$ cat src/rtl/osc_gen.sv
`default_nettype none
// ============================================================================
// Module   : osc_gen
// Brief    : Emulator oscillator; square wave on clk_o with programmable low
//            and high durations in emulated time, requesting timesteps that
//            land exactly on its next edge. Optional rising-edge counter is
//            enabled by defining OSC_GEN_CYCLE_CNT_EN.
// Revision : 1.0 - initial release
// ============================================================================
module osc_gen #(
    parameter int                  DT_WIDTH  = 27,
    parameter logic [DT_WIDTH-1:0] DT_MAX    = {DT_WIDTH{1'b1}},
    parameter int                  CNT_WIDTH = 32
) (
    input  logic                 emu_clk,
    input  logic                 emu_rst_n,
    input  logic                 en_i,
    input  logic [DT_WIDTH-1:0]  t_lo_i,
    input  logic [DT_WIDTH-1:0]  t_hi_i,
    input  logic [DT_WIDTH-1:0]  emu_dt_i,
    output logic [DT_WIDTH-1:0]  dt_req_o,
    output logic                 clk_o,
    output logic                 edge_o,
    output logic                 err_o,
    output logic [CNT_WIDTH-1:0] cycle_cnt_o
);

    typedef enum logic [1:0] {
        S_IDLE = 2'd0,
        S_LO   = 2'd1,
        S_HI   = 2'd2
    } state_t;

    localparam logic [DT_WIDTH-1:0] c_DT_ONE = {{(DT_WIDTH-1){1'b0}}, 1'b1};

    state_t              r_state;
    state_t              w_state_nxt;
    logic [DT_WIDTH-1:0] r_t_rem;
    logic [DT_WIDTH-1:0] w_t_rem_nxt;
    logic [DT_WIDTH-1:0] w_t_lo;
    logic [DT_WIDTH-1:0] w_t_hi;
    logic                r_clk;
    logic                w_clk_nxt;
    logic                r_edge;
    logic                w_edge_nxt;
    logic                r_err;
    logic                w_err_nxt;

    // A zero duration would stall emulated time, so it is clamped to one unit.
    assign w_t_lo = (t_lo_i == '0) ? c_DT_ONE : t_lo_i;
    assign w_t_hi = (t_hi_i == '0) ? c_DT_ONE : t_hi_i;

    always_ff @(posedge emu_clk or negedge emu_rst_n) begin
        if (!emu_rst_n) begin
            r_state <= S_IDLE;
            r_t_rem <= '0;
            r_clk   <= 1'b0;
            r_edge  <= 1'b0;
            r_err   <= 1'b0;
        end else begin
            r_state <= w_state_nxt;
            r_t_rem <= w_t_rem_nxt;
            r_clk   <= w_clk_nxt;
            r_edge  <= w_edge_nxt;
            r_err   <= w_err_nxt;
        end
    end

    always_comb begin
        w_state_nxt = r_state;
        w_t_rem_nxt = r_t_rem;
        w_clk_nxt   = r_clk;
        w_edge_nxt  = 1'b0;
        w_err_nxt   = r_err;
        case (r_state)
            S_IDLE: begin
                if (en_i) begin
                    w_state_nxt = S_LO;
                    w_t_rem_nxt = w_t_lo;
                end
            end
            S_LO, S_HI: begin
                if (!en_i) begin
                    // Disable beats a coinciding edge; only a high output produces a pulse.
                    w_state_nxt = S_IDLE;
                    w_t_rem_nxt = '0;
                    w_clk_nxt   = 1'b0;
                    w_edge_nxt  = r_clk;
                end else if (emu_dt_i < r_t_rem) begin
                    w_t_rem_nxt = r_t_rem - emu_dt_i;
                end else begin
                    // Any overshoot is dropped: the new phase starts at the edge itself.
                    w_clk_nxt   = ~r_clk;
                    w_edge_nxt  = 1'b1;
                    if (emu_dt_i != r_t_rem) begin
                        w_err_nxt = 1'b1;
                    end
                    if (r_state == S_LO) begin
                        w_state_nxt = S_HI;
                        w_t_rem_nxt = w_t_hi;
                    end else begin
                        w_state_nxt = S_LO;
                        w_t_rem_nxt = w_t_lo;
                    end
                end
            end
            default: begin
                w_state_nxt = S_IDLE;
                w_t_rem_nxt = '0;
                w_clk_nxt   = 1'b0;
            end
        endcase
    end

    assign dt_req_o = ((r_state == S_LO) || (r_state == S_HI)) ? r_t_rem : DT_MAX;
    assign clk_o    = r_clk;
    assign edge_o   = r_edge;
    assign err_o    = r_err;

`ifdef OSC_GEN_CYCLE_CNT_EN
    logic                 w_rise;
    logic [CNT_WIDTH-1:0] r_cnt;

    assign w_rise = (r_state == S_LO) && (w_state_nxt == S_HI);

    always_ff @(posedge emu_clk or negedge emu_rst_n) begin
        if (!emu_rst_n) begin
            r_cnt <= '0;
        end else if (w_rise && (r_cnt != {CNT_WIDTH{1'b1}})) begin
            r_cnt <= r_cnt + {{(CNT_WIDTH-1){1'b0}}, 1'b1};
        end
    end

    assign cycle_cnt_o = r_cnt;
`else
    assign cycle_cnt_o = '0;
`endif

endmodule
`default_nettype wire

$ cat config.mk
export PLATFORM = asap7
export DESIGN_NAME = osc_gen
export DESIGN_NICKNAME = d
export VERILOG_FILES = /design/src/rtl/osc_gen.sv
export SDC_FILE = /design/constraint.sdc
export NUM_CORES = 1
export LEC_CHECK = 0
export BUFFER_PORTS_ARGS = -buffer_cell BUFx2_ASAP7_75t_R
export CAP_MARGIN = 5
export CORE_MARGIN = 1.5
export CORE_UTILIZATION = 45
export CORNER = WC
export CTS_BUF_LIST = BUFx4_ASAP7_75t_R BUFx8_ASAP7_75t_R BUFx16f_ASAP7_75t_R
export CTS_CLUSTER_DIAMETER = 5
export DETAILED_ROUTE_END_ITERATION = 16
export PLACE_DENSITY = 0.7
export SYNTH_ARGS = -nofsm -noshare
export SYNTH_HDL_FRONTEND = slang
export SYNTH_SLANG_ARGS = --single-unit
$ cat constraint.sdc
# times in ps, capacitances in fF
create_clock -name emu_clk -period 1592 [get_ports emu_clk]
set_input_delay 0 -clock emu_clk [delete_from_list [all_inputs] [get_ports emu_clk]]
set_output_delay 0 -clock emu_clk [all_outputs]
set_load 1 [all_outputs]
Word-level counts from Yosys, hierarchy flattened
Cells that the tools add are included.
Widths: inputs -> output; s select.
{ "classes": {"addsub": 1, "n_lt_le_gt_ge": 1, "n_eq_ne": 5, "muxes": 19, "bitwise_logic": 3, "reduce_logical": 8} }
{ "ops": {"columns": ["op", "n"], "rows": [
  ["$mux 27", 7],
  ["$logic_not 27->1", 2],
  ["$pmux 27 s2", 1],
  ["$lt 27x27->1", 1],
  ["$ne 27x27->1", 1],
  ["$sub 27x27->27", 1],
  ["$mux 2", 4],
  ["$mux 1", 5],
  ["$pmux 2 s2", 1],
  ["$reduce_and 2->1", 2],
  ["$reduce_and 4->1", 1],
  ["$ne 3x3->1 const B", 1],
  ["$not 1->1", 3],
  ["$eq 2x1->1 const B", 1],
  ["$eq 2x2->1 const B", 1],
  ["$logic_not 2->1", 1],
  ["$ne 2x2->1 const B", 1],
  ["$pmux 1 s2", 1],
  ["$reduce_or 2->1", 1],
  ["$logic_or 1x1->1", 1]
]} }
{ "word_totals": {"register_bits": 32, "in_bits": 84, "output_inout_bits": 62, "elab_cells": 42} }

Longest topological paths before layout
Gate-level depths: netlist (run 1).
{ "logic_depth": {"ltp_word": 6, "ltp_mapped": 12, "ltp_nobuf": 11} }

Worst setup path after synthesis (run 1)
No wires, ideal clock.
{ "synth_timing": {"path_kind": "flip-flop to flip-flop", "from": "register r_t_rem[1]", "to": "register r_t_rem[16]", "setup_ps": 33.3, "arrival_time_ps": 583.6, "required_ps": 1558.7, "setup_slack_ps": 975.1, "stages_incl_launch_ff": 11, "path_buffers": 2, "synth_period_minus_slack_ps": 616.9, "cell_sequence": "DFFASRHQNx1 -> AO222x2 -> OA211x2 -> OR3x1 -> AO21x1 -> AOI211x1 -> OA21x2 -> BUFx3 -> OR2x2 -> AO32x1 -> BUFx2"} }
{ "synth_via": {"elab_chain_cells": 4, "elab_cells_between_ends": 5, "cone_classes": "1 x add/sub; 1 x order compare; 3 x mux"} }
{ "synth_lines": {"columns": ["item", "line", "source"], "rows": [
  ["start, declared", "38", "logic [DT_WIDTH-1:0] r_t_rem;"],
  ["start signal, assigned", "62", "r_t_rem <= w_t_rem_nxt;"],
  ["$sub 27x27->27 / $lt 27x27->1 (equally long branches)", "90, 89", null],
  ["$mux 27 (*)", "89", "end else if (emu_dt_i < r_t_rem) begin"],
  ["$mux 27 (*)", "83", "if (!en_i) begin"],
  ["$pmux 27 s2 (*)", "75", "case (r_state)"]
]} }
Mark *: on every way between the ends. The rest lies on a longest branch, timed or not.
A chain may end at the register's enable or synchronous reset.

Worst setup path after layout (run 1)
{ "layout_timing": {"from": "register r_t_rem[1]", "to": "register r_t_rem[7]"} }
The elaborated chain is that of the path after synthesis.

==> impl_metrics.toml, run 1 <==
[setup_path]
criticalPathCategory = "reg2reg"
worst_r2r_endpoint = "r_t_rem[7]"
rr_worst_depth = 9
crit_arrival_ps = 774
rrSetupSlack_ps = 869
crit_fanout = 33
startpoint_type = "flop"
reg2reg_from = "r_t_rem[1]"
cp-endpoint = "r_t_rem[7]"
crit_start = "r_t_rem[1]"
required_ps = 1643
cp-end-kind = "flop"

[global_routing]
grt_pass1_vias = 5861
grt-ovfl-total = 0
grt.total_usage_pct = 9.49
grt_max_degree = 35
grt_pass1_wl_um = 3040

[sta]
worst_slack_ps = 869
tns_ps = 0
finalCritPeriodShare_pct = 45.4
fmax_ghz = 1.38
setup_viol = 0
min_period_ps = 723
fin_skew_ps = 4.39
slew_headroom_pct = 17.4
slew_viol_final = 0
worst_pin_slew_ps = 264
hold_viol_final = 0
rsz0062_at_grt = "no"

[floorplan]
num_rows = 46
core_region_area_sq_um = 157
num_io_pins = 146
fp.dieW_um = 15.7
die-area_sq_um = 246
die_y_um = 15.7
start_util_pct = 46.2

[routing]
dr_wl_m3_um = 950
via_count = 6438
wl_per_cell_um = 2.34
wl_m2_um = 722
drc = 0
drtAntennaViolNets = 0
wl_m4_um = 239
routed_wirelength_um = 2000
drt_first_iter_violations = 182
viasPerCell = 7.54
firstDrtPassIters = 4

[synth]
yosysWarnings = 1
netlist_top_cells_area = "DFFASRHQNx1, NAND2x1, XOR2x2"
syn_area_per_cell_sq_um = 0.114
synth_ff_type = "DFFASRHQNx1"
synthCells = 634
ys_seq_elements = 32
synth_top_area_share_pct = 16.7
yosysSeqAreaShare_pct = 16.7
synth.distinct_cells = 43
syn-cell-area_sq_um = 72.4
ys_async_sr_fraction_pct = 100
synth_most_common_cell = "BUFx2"
synthTopCellsByCount = "BUFx2, NAND2x1, AND3x1"
synth_area_leader_cell = "DFFASRHQNx1"

[pwr]
p_int_uw = 146
power_frac_seq_pct = 17.0
switching_share_pct = 45.8
power.leakage_uw = 0.780
peakVddDrop_mv = 1.06
pwr-share-clk_pct = 4.4
pwr-share-comb_pct = 78.6
p_switching_uw = 124
pwr_density_cell_nw_per_um2 = 3280

[cts]
cts_tree = "done"
clk_path_buf_depth = 2
numClockSinks = 32
insertion_delay_ps = 79
htreeDepth = 2
clk_pin_slew_ps = 31
cts-buffers-inserted = 5
cts_root_buffer = "BUFx4"

[run]
maxCapViolCount = 0

[finish]
drive_gt1_share_pct = 43.2
fin_nets = 847
antenna_cells = 0
num-fill-cells = 877
area_growth_pct = 13.9

[placed_design]
place_ws_ps = 875
dp_hpwl_um = 1590
place_congestion = 0.564
io_buffers = 113

[run_status]
status = "complete, no violations"

[min_path]
hold_class = "in2reg"
-- power groups by stage --
| stage | sequential (uW) | clock (uW) | combinational (uW) |
|---|---|---|---|
| floorplan | 38.1 | 0 | 188 |
| global placement | 45.9 | 0 | 209 |
| detailed placement | 46.4 | 0 | 210 |
| CTS | 45.9 | 11.7 | 212 |
| global route | 47.2 | 12.4 | 222 |
| finish | 46.1 | 11.9 | 213 |
-- cells in the final DEF, fill, tap and decap left out, types with 26 or more instances in the layout --
| cell type | count |
|---|---|
| NAND2x1 | 64 |
| TIEHIx1 | 32 |
| DFFASRHQNx1 | 32 |
| XOR2x2 | 33 |
| BUFx2 | 137 |
| AO21x1 | 51 |
| INVx1 | 45 |
| AND2x2 | 26 |
| AND3x1 | 55 |
| TIELOx1 | 32 |
| OR2x2 | 35 |
| OA21x2 | 35 |
-- layer usage --
metal	global-route usage, %	vias to the layer above	part of all wire (%)
M3	18.8	513	48
M1	-	2386	-
M5	2.58	0	4.3
M4	2.63	92	12
M6	0	0	0
M2	21.8	3447	36
M7	0	-	0
-- critical path, stage by stage (launching register included) --
cell	delay [ps]
DFFASRHQNx1	137
AO222x2	80
OA211x2	62
OR3x1	63
AO21x1	51
AOI211x1	31
OA21x2	117
OR2x2	69
OA21x2	32
AO221x1	42
-- per-stage QoR --
stage / instances / power [uW] / hold slack (ps) / util [%] / instance area [sq um]
final: 854 / 271 / 3.20 / 52.6 / 82.5
after floorplan: 696 / 226 / -28.2 / - / 75.2
after global routing: 854 / 281 / 1.84 / 52.6 / 82.5
after CTS: 854 / 269 / 2.80 / 52.6 / 82.5
after global placement: 827 / 255 / 52.6 / 51.2 / 80.4
after detailed placement: 827 / 256 / 53.1 / 51.2 / 80.4
-- cells by family after synthesis --
family / after synthesis / synth area share, %
other: 2 / 0.121
xor gates and xnor gates: 51 / 11.3
adders and majority gates: 20 / 3.72
DFF: 32 / 16.7
buffers and inverters: 123 / 11.0
and+or+nand+nor: 247 / 31.4
AOI/OAI and AO/OA: 159 / 25.7
-- layout make-up --
| cell class | count | area, sq um | area share (%) |
|---|---|---|---|
| multi-input cells | 477 | 52.3 | 63.4 |
| flip-flops and latches | 32 | 12.1 | 14.7 |
| repair buffers | 137 | 9.99 | 12.1 |
| tie cells | 64 | 2.80 | 3.39 |
| well taps | 92 | 2.68 | 3.25 |
| inverters | 45 | 1.97 | 2.39 |
| clock buffers | 6 | 0.612 | 0.742 |
| clock inverters | 1 | 0.0583 | 0.0707 |
-- worst min-delay path by stage --
stage | start | endpoint | slack [ps] | cells after the start
floorplan | emu_rst_n | clk_o | -28 | 0
finish | t_lo_i[8] | r_t_rem[8] | 3 | 4
global route | t_lo_i[8] | r_t_rem[8] | 2 | 4
CTS | t_lo_i[8] | r_t_rem[8] | 3 | 4
detailed placement | emu_rst_n | r_t_rem[9] | 53 | 1
global placement | emu_rst_n | r_t_rem[9] | 53 | 1
-- state kept, by name (all words and copies together) (netlist names) --
signal and flops:
err_o 1, edge_o 1, r_t_rem 27, clk_o 1, r_state 2
-- repair_timing --
action,in CTS,in global routing
setup buffers,0,0
gates resized for setup,0,0
endpoints found under the setup margin,0,0
endpoints found under the hold margin,50,0
hold buffers,20,0
(Power assumes the default switching activity.)
==> run 2, diff against run 1 <==
--- a/config.mk
+++ b/config.mk
@@ -5,6 +5,7 @@
 export SDC_FILE = /design/constraint.sdc
 export NUM_CORES = 1
 export LEC_CHECK = 0
+export ABC_AREA = 1
 export BUFFER_PORTS_ARGS = -buffer_cell BUFx2_ASAP7_75t_R
 export CAP_MARGIN = 5
 export CORE_MARGIN = 1.5
@@ -13,7 +14,7 @@
 export CTS_BUF_LIST = BUFx4_ASAP7_75t_R BUFx8_ASAP7_75t_R BUFx16f_ASAP7_75t_R
 export CTS_CLUSTER_DIAMETER = 5
 export DETAILED_ROUTE_END_ITERATION = 16
-export PLACE_DENSITY = 0.7
+export PLACE_DENSITY = 0.71
 export SYNTH_ARGS = -nofsm -noshare
 export SYNTH_HDL_FRONTEND = slang
 export SYNTH_SLANG_ARGS = --single-unit
==> constraint.sdc (replaced) <==
# times in ps, capacitances in fF
create_clock -name emu_clk -period 630 [get_ports emu_clk]
set_input_delay 0 -clock emu_clk [delete_from_list [all_inputs] [get_ports emu_clk]]
set_output_delay 0 -clock emu_clk [all_outputs]
set_load 1 [all_outputs]
==> run 2 against run 1 <==
Utilization rose by 0.082 points. Worst hold slack got worse by 2.8 ps. Non-clock buffer count rose by 40. Area after synthesis rose by 25%. Synthesized cell count rose by 33%. Via count rose by 14%. Clock skew rose by 1.6 ps. Clock-buffer cell count fell by 1. Power rose to 3.2 times the previous value. Largest cell class unchanged. Largest power group unchanged. Highest routed layer unchanged.
==> impl_metrics.toml, run 2 <==
[floorplan]
die_y_um = 17.2
core_region_area_sq_um = 199
fp.dieW_um = 17.2
die-area_sq_um = 295
start_util_pct = 45.5
num_rows = 52
num_io_pins = 146

[setup_path]
worst_r2r_endpoint = "r_t_rem[0]"
startpoint_type = "flop"
worstPathCellList = "XOR2x2 -> NAND2x1 -> NOR2x2 -> NAND2x2 -> NOR2x1 -> NAND2x1 -> OAI21x1 -> BUFx6f -> AOI21x1 -> OAI21x1 -> AOI21x1 -> BUFx2"
crit_slowest_cell = "DFFASRHQNx1"
criticalPathCategory = "reg2reg"
reg2reg_from = "r_t_rem[15]"
crit_fanout = 24
cp-end-kind = "flop"
worstPathBufferInverterCount = 2
crit_family = "simple AND/OR/NAND/NOR gates"
crit_arrival_ps = 663
cpPeakStageDelay_ps = 139
required_ps = 683
rr_worst_depth = 12
rrSetupSlack_ps = 20

[min_path]
hold_start = "t_hi_i[12]"
whs_path_depth = 6
hold_end = "r_t_rem[12]"
hold_class = "in2reg"

[synth]
synth_area_leader_cell = "AOI21x1"
syn-cell-area_sq_um = 90.3
synth_most_common_cell = "INVx1"
syn_area_per_cell_sq_um = 0.107
synth_top_area_share_pct = 14.1
synthTopCellsByCount = "INVx1, NAND2x1, AOI21x1"
synth.distinct_cells = 29
yosysWarnings = 1
netlist_top_cells_area = "AOI21x1, DFFASRHQNx1, NAND2x1"
synth_ff_type = "DFFASRHQNx1"
yosysSeqAreaShare_pct = 13.4
synthCells = 846
ys_seq_elements = 32
ys_async_sr_fraction_pct = 100

[cts]
clk_path_buf_depth = 2
htreeDepth = 2
clk_pin_slew_ps = 36
cts_tree = "done"
insertion_delay_ps = 82
cts-buffers-inserted = 5
numClockSinks = 32
cts_root_buffer = "BUFx4"
cts.repair.resized = 0

[placed_design]
place_area_sq_um = 101
place_congestion = 0.591
dp_hpwl_um = 1910
io_buffers = 113

[finish]
largest-register = "r_t_rem"
antenna_cells = 0
area_growth_pct = 15.8
final_area_sq_um = 105
top_regs = "r_t_rem (27), r_state (2)"
num-fill-cells = 1179
multi_input_area_sq_um = 67.3
drive_gt1_share_pct = 30.8
regArea_sq_um = 12.1
fin_nets = 1110
largest_register_ffs = 27
layout_commonest_cell = "BUFx2"
final_cell_mix = "BUFx2, INVx1, NAND2x1, AOI21x1, NOR2x1"

[routing]
routed_wirelength_um = 2220
drc = 0
wl_per_cell_um = 1.96
via_count = 7358
drt_first_iter_violations = 98
viasPerCell = 6.51
firstDrtPassIters = 4
drtAntennaViolNets = 0

[sta]
slew_viol_final = 0
rsz0062_at_grt = "no"
slew_headroom_pct = 20.8
hold_viol_final = 0
fin_skew_ps = 6.00
fmax_ghz = 1.64
worst_pin_slew_ps = 253
finalCritPeriodShare_pct = 96.9
min_period_ps = 610
setup_viol = 0
tns_ps = 0

[global_routing]
grt_max_degree = 33
grt-ovfl-total = 0
grt_pass1_vias = 6797
grt_pass1_wl_um = 3450
grt.total_usage_pct = 8.96

[run]
maxCapViolCount = 0

[pwr]
peakVddDrop_mv = 2.49
power.leakage_uw = 0.982
pwr_density_cell_nw_per_um2 = 8340

[run_status]
status = "complete, no violations"
run 2: cell count changes in the layout (fill, tap and decap cells not counted), sizes merged, moves of 31 or more:
cell	previous run	this run
AOI21	9	109
NOR2	18	112
INV	46	123
OAI21	9	79
NAND2	64	119
BUF	143	182
AND3	55	24
OR2	35	4
run 2: how the worst max path moves through the flow:
stage                start     endpoint  slack (ps)  cells past startpoint
2_1_floorplan  r_t_rem[14]  r_t_rem[18]         105                     11
3_3_place_gp   r_t_rem[13]  r_t_rem[26]          62                     11
3_5_place_dp   r_t_rem[14]   r_t_rem[2]          56                     11
4_1_cts        r_t_rem[14]   r_t_rem[2]          26                     12
5_1_grt        r_t_rem[15]  r_t_rem[18]           1                     12
6_report       r_t_rem[15]   r_t_rem[0]          20                     12
run 2: kinds of logic (layout without fill, tap and decap cells):
kind of cell | count (synthesis) | count (layout) | share of synthesized area [%]
adders and majority gates | 4 | 4 | 0.662
xor gates and xnor gates | 69 | 69 | 12.3
DFF | 32 | 32 | 13.4
AOI/OAI and AO/OA | 251 | 251 | 30.6
and+or+nand+nor | 301 | 301 | 31.0
other | 2 | 64 | 0.0969
buffers and inverters | 187 | 305 | 11.9
run 2: area by class of cell:
class	instances	share of cell area, %
Multi-Input combinational cell	625	64.4
Timing Repair Buffer	177	12.7
Sequential cell	32	11.6
Inverter	120	5.07
Tap cell	104	2.90
Tie cell	64	2.68
Clock buffer	5	0.488
Clock inverter	3	0.209
run 2: metal layers:
layer | vias up | routed length, um | GRT usage (%)
M7 | - | 0 | 0
M6 | 0 | 0 | 0
M5 | 0 | 84 | 2.39
M4 | 93 | 229 | 2.12
M3 | 456 | 1050 | 17.8
M2 | 3857 | 857 | 21.1
M1 | 2952 | - | -
run 2: what timing repair did:
item | in CTS | in global routing
hold endpoints to repair | 59 | 0
endpoints found under the setup margin | 0 | 3
hold buffers | 40 | 0
setup buffers | 0 | 3
run 2: tightest hold or removal path: stages:
cell and delay (ps):
BUFx2 26, NOR2x1 16, AO21x1 25, AOI21x1 17, OAI21x1 13, AOI21x1 12
run 2: power breakdown:
part / switching [uW] / internal [uW]
Clock: 17.8 / 12.7
Sequential: 35.8 / 80.2
Combinational: 418 / 307
Total: 472 / 400
run 2: metrics by stage:
step / setup WS [ps] / std cells / util [%] / hold WS, ps / total power (uW)
after floorplan: 105 / 908 / - / -28.2 / 716
after detailed placement: 56.1 / 1079 / 50.6 / 55.0 / 822
after global routing: 1.03 / 1130 / 52.7 / 0.509 / 912
final: 19.8 / 1130 / 52.7 / 0.429 / 872
after global placement: 62.0 / 1079 / 50.6 / 53.0 / 819
after CTS: 26.5 / 1127 / 52.5 / 0.175 / 867
==> run 3, diff against run 2 <==
--- a/config.mk
+++ b/config.mk
@@ -8,13 +8,13 @@
 export ABC_AREA = 1
 export BUFFER_PORTS_ARGS = -buffer_cell BUFx2_ASAP7_75t_R
 export CAP_MARGIN = 5
-export CORE_MARGIN = 1.5
 export CORE_UTILIZATION = 45
 export CORNER = WC
 export CTS_BUF_LIST = BUFx4_ASAP7_75t_R BUFx8_ASAP7_75t_R BUFx16f_ASAP7_75t_R
 export CTS_CLUSTER_DIAMETER = 5
 export DETAILED_ROUTE_END_ITERATION = 16
 export PLACE_DENSITY = 0.71
+export SKIP_CTS_REPAIR_TIMING = 1
 export SYNTH_ARGS = -nofsm -noshare
 export SYNTH_HDL_FRONTEND = slang
 export SYNTH_SLANG_ARGS = --single-unit
==> run 3 against run 2 <==
The run now ends with hold timing unresolved. Clock power grew 9.5%. Via count grew 0.56%. Sequential power is essentially flat. Clock-buffer cell count grew 1. Clock skew shrank 0.86 ps. Critical path type unchanged. Sequential cell count is the same. Sequential share of layout area grew 0.096 points. Non-clock buffer count shrank 9. Combinational power shrank 2%. Utilization shrank 0.23 points.
==> impl_metrics.toml, run 3 (synthesized netlist as in run 2, its figures left out) <==
[setup_path]
reg2reg_from = "r_t_rem[15]"
worst_r2r_endpoint = "r_t_rem[1]"
rrSetupSlack_ps = 27
cp-end-kind = "flop"
crit_arrival_ps = 656
crit_start = "r_t_rem[15]"
startpoint_type = "flop"
cp-endpoint = "r_t_rem[1]"
required_ps = 682
criticalPathCategory = "reg2reg"
crit_fanout = 8
rr_worst_depth = 11

[min_path]
whs_path_depth = 6
hold_class = "in2reg"

[cts]
htreeDepth = 2
insertion_delay_ps = 81
clk_pin_slew_ps = 34
cts_root_buffer = "BUFx4"
numClockSinks = 32
cts_tree = "done"
cts-buffers-inserted = 5
clk_path_buf_depth = 2

[finish]
drive_gt1_share_pct = 30.2
fin_nets = 1101
antenna_cells = 0
largest-register = "r_t_rem"
final_area_sq_um = 104
top_regs = "r_t_rem (27), r_state (2)"
num-fill-cells = 1188
layout_commonest_cell = "BUFx2"
final_cell_mix = "BUFx2, INVx1, NAND2x1, AOI21x1, NOR2x1"
largest_register_ffs = 27
area_growth_pct = 14.9

[sta]
worst_pin_slew_ps = 272
rsz0062_at_grt = "no"
hold_viol_final = 4
tns_ps = 0
fin_skew_ps = 5.14
min_period_ps = 603
slew_headroom_pct = 14.9
slew_viol_final = 0
whs_ps = -2.34
finalCritPeriodShare_pct = 95.8
fmax_ghz = 1.66
setup_viol = 0

[placed_design]
place_congestion = 0.609
dp_hpwl_um = 1870
place_area_sq_um = 100
io_buffers = 113

[floorplan]
die-area_sq_um = 261
num_io_pins = 146
core_region_area_sq_um = 198
num_rows = 52
die_y_um = 16.2
start_util_pct = 45.6
fp.dieW_um = 16.2

[run_status]
violations = "hold timing"
status = "finished, violations left"

[routing]
via_count = 7399
drtAntennaViolNets = 0
wl_per_cell_um = 1.96
drc = 0
viasPerCell = 6.60
routed_wirelength_um = 2190
firstDrtPassIters = 3
drt_first_iter_violations = 91

[global_routing]
grt_pass1_wl_um = 3380
grt_pass1_vias = 6711
grt.total_usage_pct = 9.98
grt-ovfl-total = 0
grt_max_degree = 40

[pwr]
pwr-share-clk_pct = 3.9
p_switching_uw = 468
pwr-share-comb_pct = 82.7
p_int_uw = 393
power_frac_seq_pct = 13.5
switching_share_pct = 54.3
peakVddDrop_mv = 2.47
power.leakage_uw = 0.967
pwr_density_cell_nw_per_um2 = 8300

[run]
maxCapViolCount = 0
[run 3: changes by cell type in the layout (fill, tap and decap cells not counted), sizes merged]
cell / change
INV: -1
BUF: -8
[run 3: worst min-delay path by stage]
stage,startpoint,endpoint,slack [ps]
detailed placement,emu_rst_n,r_t_rem[18],57
global route,t_hi_i[24],r_t_rem[24],1
global placement,emu_rst_n,r_t_rem[16],58
finish,t_hi_i[21],r_t_rem[21],-2
floorplan,emu_rst_n,clk_o,-28
CTS,emu_rst_n,r_t_rem[18],-37
[run 3: area by class of cell]
type	instances	area (sq um)	area share (%)
flip-flops and latches	32	12.1	11.7
inverters	120	5.31	5.12
clock buffers	6	0.685	0.660
tie cells	64	2.80	2.70
multi-input cells	625	67.3	64.9
clock inverters	2	0.117	0.112
repair buffers	168	12.3	11.9
well taps	104	3.03	2.92
[run 3: per-layer routing]
layer | track usage [%] | up-vias | routed length, um
M7 | 0 | - | 0
M6 | 0 | 0 | 0
M5 | 2.06 | 0 | 79
M4 | 1.97 | 86 | 237
M3 | 19.6 | 445 | 1020
M2 | 24.8 | 3934 | 852
M1 | - | 2934 | -
[run 3: power by group through the flow]
stage / Sequential, uW / Clock (uW) / Combinational [uW]
after floorplan: 107 / 0 / 609
after global placement: 116 / 0 / 703
after detailed placement: 117 / 0 / 705
after CTS: 116 / 33.4 / 708
after global routing: 118 / 34.7 / 746
final: 116 / 33.4 / 712
[run 3: worst max-delay path, stage by stage, from the launching register on]
cell         delay, ps
DFFASRHQNx1        140
XOR2x2              65
NAND2x1             43
NOR2x2              40
NAND2x2             33
OR2x2               35
NOR2x1              21
AOI21x1             70
BUFx2               58
OAI21x1             17
AOI21x1             20
BUFx2               28
[run 3: metrics by stage]
step	worst slack, ps	power (uW)	cells	utilization (%)
after floorplan	105	716	908	-
after global placement	58.7	819	1079	50.8
after detailed placement	57.9	822	1079	50.8
after CTS	54.0	857	1087	51.2
after global routing	8.96	899	1121	52.4
final	26.6	861	1121	52.4
